File: src/rtl/ram_arbiter.sv
// ram_arbiter: round-robin arbiter sharing one data RAM port between the CPU (port 0) and debug/loader (port 1)
//   clk, reset (async, active-high)
//   reqN_valid/ready/write/addr/wdata : request handshake per requester
//   rspN_valid/rdata                  : one-cycle completion pulse per requester
//   ram_address/write_enable/write_data, ram_data : RAM side
//   busy  : transaction in flight
//   owner : requester of current/last transaction
module ram_arbiter #(
    parameter int ADDR_W      = 10,
    parameter int DATA_W      = 32,
    parameter int RAM_LATENCY = 0
) (
    input  logic              clk,
    input  logic              reset,
    input  logic              req0_valid,
    output logic              req0_ready,
    input  logic              req0_write,
    input  logic [ADDR_W-1:0] req0_addr,
    input  logic [DATA_W-1:0] req0_wdata,
    input  logic              req1_valid,
    output logic              req1_ready,
    input  logic              req1_write,
    input  logic [ADDR_W-1:0] req1_addr,
    input  logic [DATA_W-1:0] req1_wdata,
    output logic              rsp0_valid,
    output logic [DATA_W-1:0] rsp0_rdata,
    output logic              rsp1_valid,
    output logic [DATA_W-1:0] rsp1_rdata,
    output logic [ADDR_W-1:0] ram_address,
    output logic              ram_write_enable,
    output logic [DATA_W-1:0] ram_write_data,
    input  logic [DATA_W-1:0] ram_data,
    output logic              busy,
    output logic              owner
);
    localparam int CNT_W = RAM_LATENCY > 1 ? $clog2(RAM_LATENCY + 1) : 1;
    typedef enum logic [1:0] {IDLE, ACCESS, WAIT, RESP} state_t;
    state_t state, state_nxt;
    logic last_grant, lat_write, winner, accept;
    logic [ADDR_W-1:0] lat_addr;
    logic [DATA_W-1:0] lat_wdata, rdata;
    logic [CNT_W-1:0] cnt;
    always_comb begin
        // A tie goes to whoever did not win last time.
        winner = (req0_valid && req1_valid) ? !last_grant : req1_valid;
        accept = state == IDLE && (req0_valid || req1_valid) && !reset;
        req0_ready = accept && !winner;
        req1_ready = accept && winner;
        state_nxt = IDLE;
        case (state)
            IDLE:    state_nxt = accept ? ACCESS : IDLE;
            ACCESS:  state_nxt = (lat_write || RAM_LATENCY == 0) ? RESP : WAIT;
            WAIT:    state_nxt = cnt == CNT_W'(1) ? RESP : WAIT;
            default: state_nxt = IDLE;
        endcase
        ram_address = (state == ACCESS || state == WAIT) ? lat_addr : '0;
        ram_write_enable = state == ACCESS && lat_write;
        ram_write_data = state == ACCESS ? lat_wdata : '0;
        rsp0_valid = state == RESP && !owner;
        rsp1_valid = state == RESP && owner;
        rsp0_rdata = rsp0_valid ? rdata : '0;
        rsp1_rdata = rsp1_valid ? rdata : '0;
        busy = state != IDLE;
    end
    always_ff @(posedge clk or posedge reset) begin
        if (reset) begin
            state <= IDLE;
            last_grant <= 1'b1;
            owner <= 1'b0;
            lat_write <= 1'b0;
            lat_addr <= '0;
            lat_wdata <= '0;
            rdata <= '0;
            cnt <= '0;
        end else begin
            state <= state_nxt;
            if (accept) begin
                lat_write <= winner ? req1_write : req0_write;
                lat_addr <= winner ? req1_addr : req0_addr;
                lat_wdata <= winner ? req1_wdata : req0_wdata;
                owner <= winner;
                last_grant <= winner;
            end
            if (state == ACCESS) begin
                cnt <= CNT_W'(RAM_LATENCY);
                // Stores respond with zero; zero-latency loads capture here.
                if (lat_write || RAM_LATENCY == 0)
                    rdata <= lat_write ? '0 : ram_data;
            end
            if (state == WAIT) begin
                cnt <= cnt - CNT_W'(1);
                if (cnt == CNT_W'(1))
                    rdata <= ram_data;
            end
        end
    end
endmodule

File: config.mk
export PLATFORM = asap7
export DESIGN_NAME = ram_arbiter
export DESIGN_NICKNAME = d
export VERILOG_FILES = /design/src/rtl/ram_arbiter.sv
export SDC_FILE = /design/constraint.sdc
export NUM_CORES = 1
export LEC_CHECK = 0
export BUFFER_PORTS_ARGS = -buffer_cell BUFx4_ASAP7_75t_R
export CAP_MARGIN = 5
export CORE_MARGIN = 2.5
export CORE_UTILIZATION = 40
export CORNER = TC
export CTS_CLUSTER_DIAMETER = 15
export DETAILED_ROUTE_END_ITERATION = 8
export PLACE_DENSITY = 0.71
export SYNTH_ARGS = -nofsm -noshare
export SYNTH_HDL_FRONTEND = slang
export SYNTH_SLANG_ARGS = --single-unit
File: constraint.sdc
# times in ps, capacitances in fF
create_clock -name clk -period 570 [get_ports clk]
set_clock_uncertainty 5 [all_clocks]
set_input_delay 142.5 -clock clk [delete_from_list [all_inputs] [get_ports clk]]
set_output_delay 142.5 -clock clk [all_outputs]
set_load 1 [all_outputs]
==> qor.csv, run 1 <==
metric;value;unit
status;finished clean;
dp_hpwl;1600;um
hold_buffers;0;
r2r_cells;4;
avgSynthCellArea;0.1492;um2
grt_max_degree;58;
port_buffers;234;
dp.cells;774;
multi_input_area;22.70;um2
period_needed;496.3;ps
crit_required;423;ps
io_pins;235;
yosysUniqueCellTypes;22;
cts_buffers;9;
grt_pass1_wl;2916;um
tightest_slew;185.0;ps
cts_tree;done;
worstPathArrival;349;ps
layout_commonest_cell;BUFx4;
ys_ff_latch;80;
fin_crit_sh;87.07;%
cts.sinks;80;
tns;0;ps
endpoint_kind;output port;
yosysWarnings;1;
r2r_end;rdata[16];
hold_path_end;owner;
post_cts_resized;0;
die_h;17.27;um
fin_ws;73.71;ps
syn_inst;404;
max_freq;2015;MHz
crit_type;reg -> out;
yosys.area.top_type_share;50.33;%
finalHoldViolCount;0;
overflow;0;
setup_viol;0;
layout.nets;819;
regArea;30.33;um2
finalNonFillerCells;789;
finalInstanceArea;89.04;um2
drt-m2-wl;608;um
relSlewSlack;42.18;%
grt_pass1_vias;4956;
place_area;87.48;um2
power.density;9667;nW/um2
clk_latency;62;ps
holdCritStartpoint;owner;
wl_m3;776;um
die_w;17.27;um
rrSetupSlack;206;ps
diodes;0;
firstDrtPassIters;4;
cp-start-kind;flip-flop;
cts_setup_buffers;0;
vias_per_cell;6.540;
final_cell_mix;BUFx4, INVx1, DFFASRHQNx1, TIEHIx1, NOR2x1;
vdd_drop_max;2.531;mV
slew_viol_final;0;
postRouteAntennaNets;0;
vias;5160;
dieArea;298.4;um2
clk_pin_slew;22;ps
grt_setup_unrepaired;no;
start_util;41.56;%
rows;44;
cts_max_level;3;
critPathMaxFanout;40;
syn_to_final_growth;47.76;%
fin_util;61.41;%
cts_root_buf;BUFx4;
hp-class;reg -> reg;
power_leakage;0.07292;uW
clock_path_buffers;2;
drv_cap;0;
track_usage;7.824;%
drc;0;
holdPathStages;1;
rr_startpoint;state[0];
fp.coreArea;145.0;um2
syn_area;60.26;um2
final.fill_count;817;
drive_gt1_share;43.94;%
yosysTopAreaCell;DFFASRHQNx1;
synth-seq-area-share;50.33;%
gp_congestion;0.5464;
drtIter0Drc;179;
post-place-ws;148.2;ps
dr_wl_m4;407;um
synth_area_leaders;DFFASRHQNx1, AO222x2, NOR2x1;
drt_wl_total;1980;um
wl_per_cell;2.510;um
==> per-stage QoR <==
step                      total power (uW)  hold slack, ps
after floorplan                      641.3           54.58
after global placement               766.2           58.20
after detailed placement             773.3           59.71
after CTS                            869.5           59.09
after global routing                 898.5           63.80
final                                860.7           58.33
==> how the worst max path moves through the flow <==
stage | start | end | slack, ps | cells after the start
finish | state[1] | rsp1_rdata[10] | 74 | 5
global route | state[1] | rsp1_rdata[10] | 54 | 5
CTS | state[1] | rsp1_rdata[19] | 74 | 5
detailed placement | state[1] | rsp1_rdata[19] | 148 | 5
global placement | state[0] | rsp0_rdata[10] | 154 | 4
floorplan | reset | last_grant | 117 | 1
==> worst max-delay path, cell delays in order (launching register included) <==
cell         delay (ps)
DFFASRHQNx1          62
BUFx3                58
OR3x1                29
BUFx3                55
NOR2x1               26
BUFx4                33
==> logic make-up after synthesis <==
family / after synthesis / share of synthesized area [%]
buf+inv: 123 / 11.93
simple gates: 117 / 17.30
xor+xnor: 2 / 0.5323
compound gates: 81 / 19.84
other cells: 1 / 0.07259
flops: 80 / 50.33
==> layout make-up <==
class                      instances  share of cell area [%]
multi-input combinational        200                   25.50
tie                               80                   3.930
timing repair buffer             243                   27.77
sequential                        80                   34.06
inverter                          83                   4.110
clock buffer                      15                   1.752
tap                               88                   2.882
==> Yosys cell counts, drive strengths merged <==
library cell	number
INV	83
DFFASRHQN	80
NOR2	75
AO222	43
BUF	40
AND3	34
AO32	32
OR3	4
NAND2	3
OAI21	3
AOI21	2
NAND3	1
OA211	1
TIEHI	1
XNOR2	1
XOR2	1
==> per-layer routing <==
layer | share of wire (%) | vias up | global-route usage [%]
M6 | 0 | 2 | 0
M5 | 9.3 | 4 | 4.842
M4 | 21 | 133 | 7.803
M7 | 0.051 | - | 0
M1 | - | 1910 | -
M3 | 39 | 408 | 12.95
M2 | 31 | 2703 | 13.71
==> report_power, final <==
group	internal, uW	total, uW	leakage (uW)	switching [uW]
Sequential	272	331	0.0135	58.5
Clock	46.9	97.5	0.00182	50.6
Combinational	227	433	0.0576	206
Total	546	861	0.0729	315
==> flip-flops by register name, indices dropped and copies added (netlist names) <==
| register | count |
|---|---|
| lat_addr | 10 |
| lat_wdata | 32 |
| last_grant | 1 |
| owner | 1 |
| lat_write | 1 |
| rdata | 32 |
| state | 2 |
| cnt | 1 |
No activity file was read; power rests on OpenSTA's default activity.
==> run 2: changes to the inputs <==
--- a/config.mk
+++ b/config.mk
@@ -16,3 +16,4 @@
 export SYNTH_ARGS = -nofsm -noshare
 export SYNTH_HDL_FRONTEND = slang
 export SYNTH_SLANG_ARGS = --single-unit
+export TNS_END_PERCENT = 30
==> constraint.sdc (replaced) <==
# times in ps, capacitances in fF
create_clock -name clk -period 535 [get_ports clk]
set_clock_uncertainty 5 [all_clocks]
set_input_delay 133.75 -clock clk [delete_from_list [all_inputs] [get_ports clk]]
set_output_delay 133.75 -clock clk [all_outputs]
set_load 1 [all_outputs]
==> qor.csv, run 2 (same netlist as run 1, synthesis figures left out) <==
metric;value;unit;change
fp.coreArea;145.0;um2;unchanged
drt_wl_total;2007;um;+1.4%
power_leakage;0.07319;uW;+0.37%
r2r_cells;4;;unchanged
vias_per_cell;6.597;;+0.87%
worstPathArrival;345;ps;-4 ps
path_cells;OR3x1 -> BUFx6f -> NOR2x1 -> BUFx4;;
crit_type;reg -> out;;
drtIter0Drc;180;;+0.56%
track_usage;7.930;%;+0.11 points
cts_max_level;3;;unchanged
postRouteAntennaNets;0;;unchanged
cts_tree;done;;
grt_setup_unrepaired;no;;
drc;0;;unchanged
rrSetupSlack;169;ps;-37 ps
start_util;41.56;%;unchanged
hold_buffers;0;;unchanged
crit_required;396;ps;-26 ps
r2r_end;rdata[24];;
final_cell_mix;BUFx4, INVx1, DFFASRHQNx1, TIEHIx1, NOR2x1;;
cts_setup_buffers;0;;unchanged
clock_path_buffers;2;;unchanged
port_buffers;234;;unchanged
p_clk_share;11.3;%;about the same
period_needed;483.4;ps;
fin_ws;51.56;ps;-22.16 ps
grt_max_degree;54;;-6.9%
holdCritStartpoint;owner;;
hp-class;reg -> reg;;
power_switching;338.3;uW;+7.4%
reg_top3;lat_wdata x32, rdata x32, lat_addr x10;;
hold_path_end;owner;;
finalInstanceArea;89.16;um2;+0.13%
layout.nets;819;;unchanged
max_freq;2068;MHz;
syn_to_final_growth;47.96;%;
finalHoldViolCount;0;;unchanged
crit_slowest_cell;DFFASRHQNx1;;
clk_latency;63;ps;about the same
layout_commonest_cell;BUFx4;;
grt_pass1_wl;2954;um;+1.3%
cts_buffers;9;;unchanged
cp-start-kind;flip-flop;;
power.density;10320;nW/um2;+6.8%
die_h;17.27;um;unchanged
p_sw_share;36.76;%;+0.15 points
drive_gt1_share;43.94;%;unchanged
rr_startpoint;state[0];;
status;finished clean;;
gp_congestion;0.5610;;+2.7%
grt_pass1_vias;5027;;+1.4%
slew_viol_final;0;;unchanged
die_w;17.27;um;unchanged
holdPathStages;1;;unchanged
io_pins;235;;unchanged
clk_pin_slew;22;ps;about the same
dp.cells;774;;unchanged
diodes;0;;unchanged
setup_viol;0;;unchanged
drv_cap;0;;unchanged
p_seq_share;38.5;%;about the same
vdd_drop_max;2.793;mV;+10%
fin_crit_sh;90.36;%;
cp_slowest_stage_delay;90;ps;+28 ps
relSlewSlack;40.10;%;-2.1 points
finalNonFillerCells;789;;unchanged
place_area;87.60;um2;+0.13%
dieArea;298.4;um2;unchanged
rows;44;;unchanged
overflow;0;;unchanged
vias;5205;;+0.87%
critPathMaxFanout;21;;-48%
regArea;30.33;um2;unchanged
endpoint_kind;output port;;
p_int;582.1;uW;+6.7%
power_frac_comb;50.2;%;about the same
post_cts_resized;0;;unchanged
post-place-ws;124.2;ps;-23.99 ps
cts.sinks;80;;unchanged
tightest_slew;191.7;ps;+6.644 ps
multi_input_area;22.70;um2;unchanged
tns;0;ps;unchanged
firstDrtPassIters;3;;-1
final.fill_count;793;;-2.9%
cts_root_buf;BUFx4;;
dp_hpwl;1621;um;+1.3%
wl_per_cell;2.544;um;+1.4%
-- run 2: per-stage QoR --
stage                     hold WS (ps)  utilization (%)  power (uW)
after floorplan                  54.58                -       683.2
after CTS                        58.02            61.49       928.8
after global routing             60.31            61.49       960.1
final                            57.66            61.49       920.4
after detailed placement         58.64            60.42       825.9
after global placement           57.65            60.42       817.9
-- run 2: per-layer routing --
layer  routed length [um]  share of wire (%)  GRT usage, %
M2                    653                 33         14.66
M3                    732                 36         12.27
M4                    407                 20         7.673
M5                    210                 10         5.431
M6                      0                  0             0
M7                      2               0.10             0
-- run 2: layout make-up --
class,count,area share [%]
Sequential cell,80,34.01
Timing Repair Buffer,243,27.87
Multi-Input combinational cell,200,25.46
Inverter,83,4.105
Tie cell,80,3.925
Tap cell,88,2.878
Clock buffer,15,1.750
-- run 2: worst max-delay path by stage --
stage                     startpoint            end  slack (ps)  cells past startpoint
after global routing        state[0]  rsp1_rdata[6]          39                      4
after detailed placement    state[0]  rsp1_rdata[6]         124                      4
after CTS                   state[0]  rsp1_rdata[6]          51                      4
final                       state[0]  rsp1_rdata[6]          52                      4
after floorplan                reset     last_grant          91                      1
after global placement      state[0]  rsp1_rdata[7]         131                      4
-- run 2: critical path: cells and delay by family (launching register included) --
kind / cells / cell delay [ps]
buffers and inverters: 2 / 77
flip-flops: 1 / 90
AND/OR/NAND/NOR: 2 / 104
-- run 2: power groups by stage --
stage          Clock, uW  Sequential (uW)  Combinational, uW
2_1_floorplan          0              350                333
3_3_place_gp           0              358                460
3_5_place_dp           0              360                466
4_1_cts              107              355                467
5_1_grt              113              360                488
6_report             104              354                462
==> run 3: changes to the inputs <==
--- a/config.mk
+++ b/config.mk
@@ -13,6 +13,7 @@
 export CTS_CLUSTER_DIAMETER = 15
 export DETAILED_ROUTE_END_ITERATION = 8
 export PLACE_DENSITY = 0.71
+export RECOVER_POWER = 100
 export SYNTH_ARGS = -nofsm -noshare
 export SYNTH_HDL_FRONTEND = slang
 export SYNTH_SLANG_ARGS = --single-unit
==> constraint.sdc (replaced) <==
# times in ps, capacitances in fF
create_clock -name clk -period 535 [get_ports clk]
set_clock_uncertainty 5 [all_clocks]
set_input_delay 53.5 -clock clk [delete_from_list [all_inputs] [get_ports clk]]
set_output_delay 53.5 -clock clk [all_outputs]
set_load 1 [all_outputs]
==> qor.csv, run 3 (same netlist as run 1, synthesis figures left out) <==
metric;value;unit;change
status;finished, violations left;;
violations;max-slew violations;;
grt_pass1_wl;2966;um;+0.41%
layout_commonest_cell;BUFx4;;
cts_root_buf;BUFx4;;
cp-start-kind;flip-flop;;
slew_viol_final;47;;+47
final.fill_count;771;;-2.8%
vdd_drop_max;2.690;mV;-3.7%
crit_required;477;ps;+80 ps
drtIter0Drc;172;;-4.4%
tightest_slew;388.4;ps;+196.7 ps
finalHoldViolCount;0;;unchanged
wl_m3;772;um;+5.5%
p_int;592.9;uW;+1.9%
power.density;10450;nW/um2;+1.2%
worst_hold_slack;8.504;ps;-49.15 ps
cts_tree;done;;
drive_gt1_share;43.51;%;-0.43 points
gp_congestion;0.5520;;-1.6%
grt_max_degree;47;;-13%
start_util;41.56;%;unchanged
overflow;0;;unchanged
clock_path_buffers;2;;unchanged
tns;0;ps;unchanged
power_frac_comb;49.2;%;-1.0 points
wl_per_cell;2.539;um;-0.20%
postRouteAntennaNets;0;;unchanged
worstPathArrival;380;ps;+36 ps
grt_setup_unrepaired;no;;
layout.nets;818;;-0.12%
dr_wl_m4;430;um;+5.7%
drc;0;;unchanged
cts_max_level;3;;unchanged
clk_latency;63;ps;about the same
port_buffers;234;;unchanged
p_seq_share;37.9;%;-0.6 points
grt_pass1_vias;4957;;-1.4%
hp-class;in -> reg;;
die_w;17.27;um;unchanged
clk_pin_slew;24;ps;+2 ps
crit_type;reg -> out;;
die_h;17.27;um;unchanged
regArea;30.33;um2;unchanged
endpoint_kind;output port;;
rows;44;;unchanged
vias_per_cell;6.551;;-0.69%
reg_top3;lat_wdata x32, rdata x32, lat_addr x10;;
fin_crit_sh;82.04;%;-8.3 points
relSlewSlack;-21.38;%;-61 points
cts_buffers;9;;unchanged
max_freq;2278;MHz;+10%
p_clk_share;12.9;%;+1.6 points
cts_setup_buffers;0;;unchanged
multi_input_area;22.64;um2;-0.26%
dieArea;298.4;um2;unchanged
period_needed;438.9;ps;-44.51 ps
track_usage;7.995;%;+0.065 points
fin_util;61.42;%;-0.070 points
p_sw_share;36.29;%;-0.46 points
final_cell_mix;BUFx4, INVx1, DFFASRHQNx1, TIEHIx1, NOR2x1;;
hold_buffers;0;;unchanged
diodes;0;;unchanged
drt_wl_total;2003;um;-0.20%
syn_to_final_growth;47.79;%;
power_switching;337.8;uW;-0.14%
drt-m2-wl;603;um;-7.7%
post_cts_resized;0;;unchanged
dp_hpwl;1625;um;+0.24%
vias;5169;;-0.69%
drv_cap;0;;unchanged
setup_viol;0;;unchanged
fp.coreArea;145.0;um2;unchanged
cts.sinks;80;;unchanged
io_pins;235;;unchanged
critPathMaxFanout;21;;unchanged
power_leakage;0.07270;uW;-0.66%
firstDrtPassIters;4;;+1
[run 3: cell types whose count changed in the layout (fill, tap and decap cells not counted), sizes merged]
cell and delta:
BUF -1, INV +1
[run 3: final timing paths]
kind / slack [ps] / depth (start not counted) / startpoint / endpoint
setup reg to reg: 117 / 4 / state[0] / rdata[4]
max in group asynchronous: 239 / 3 / reset / rdata[10]
min in group asynchronous: 96 / 2 / reset / lat_addr[2]
hold / removal: 9 / 2 / ram_data[18] / rdata[18]
setup / recovery: 96 / 4 / state[0] / rsp0_rdata[10]
hold reg to reg: 58 / 1 / owner / owner
[run 3: final cells by class]
type	count	share of cell area, %
timing repair buffer	242	27.50
multi-input combinational	200	25.43
tie	80	3.929
tap	88	2.881
sequential	80	34.05
inverter	83	4.077
clock buffer	15	2.046
clock inverter	1	0.08186
[run 3: power by group through the flow]
stage	clock network (uW)	logic, uW	registers (uW)
after CTS	123	464	354
final	120	458	353
after floorplan	0	333	350
after detailed placement	0	463	359
after global placement	0	457	357
after global routing	128	485	358
[run 3: metrics by stage]
step | setup slack [ps] | cell area, um2 | total power (uW) | cells
2_1_floorplan | 170.8 | 63.71 | 683.2 | 483
3_5_place_dp | 167.2 | 87.33 | 821.8 | 773
5_1_grt | 80.30 | 89.05 | 970.9 | 789
6_report | 96.06 | 89.05 | 930.9 | 789
4_1_cts | 113.3 | 89.23 | 939.9 | 789
3_3_place_gp | 178.0 | 87.33 | 814.4 | 773
[run 3: layer usage]
layer  vias up  global-route usage, %  part of all wire, %
M7           -                      0                    0
M3         435                  12.91                   39
M6           0                      0                    0
M1        1909                      -                    -
M5           0                  5.096                  9.8
M2        2696                  13.96                   30
M4         129                  8.311                   21
[run 3: critical path: stages (launching register included)]
cell and delay, ps:
DFFASRHQNx1 86, OR3x1 81, BUFx2 85, NOR2x1 24
BUFx4 32
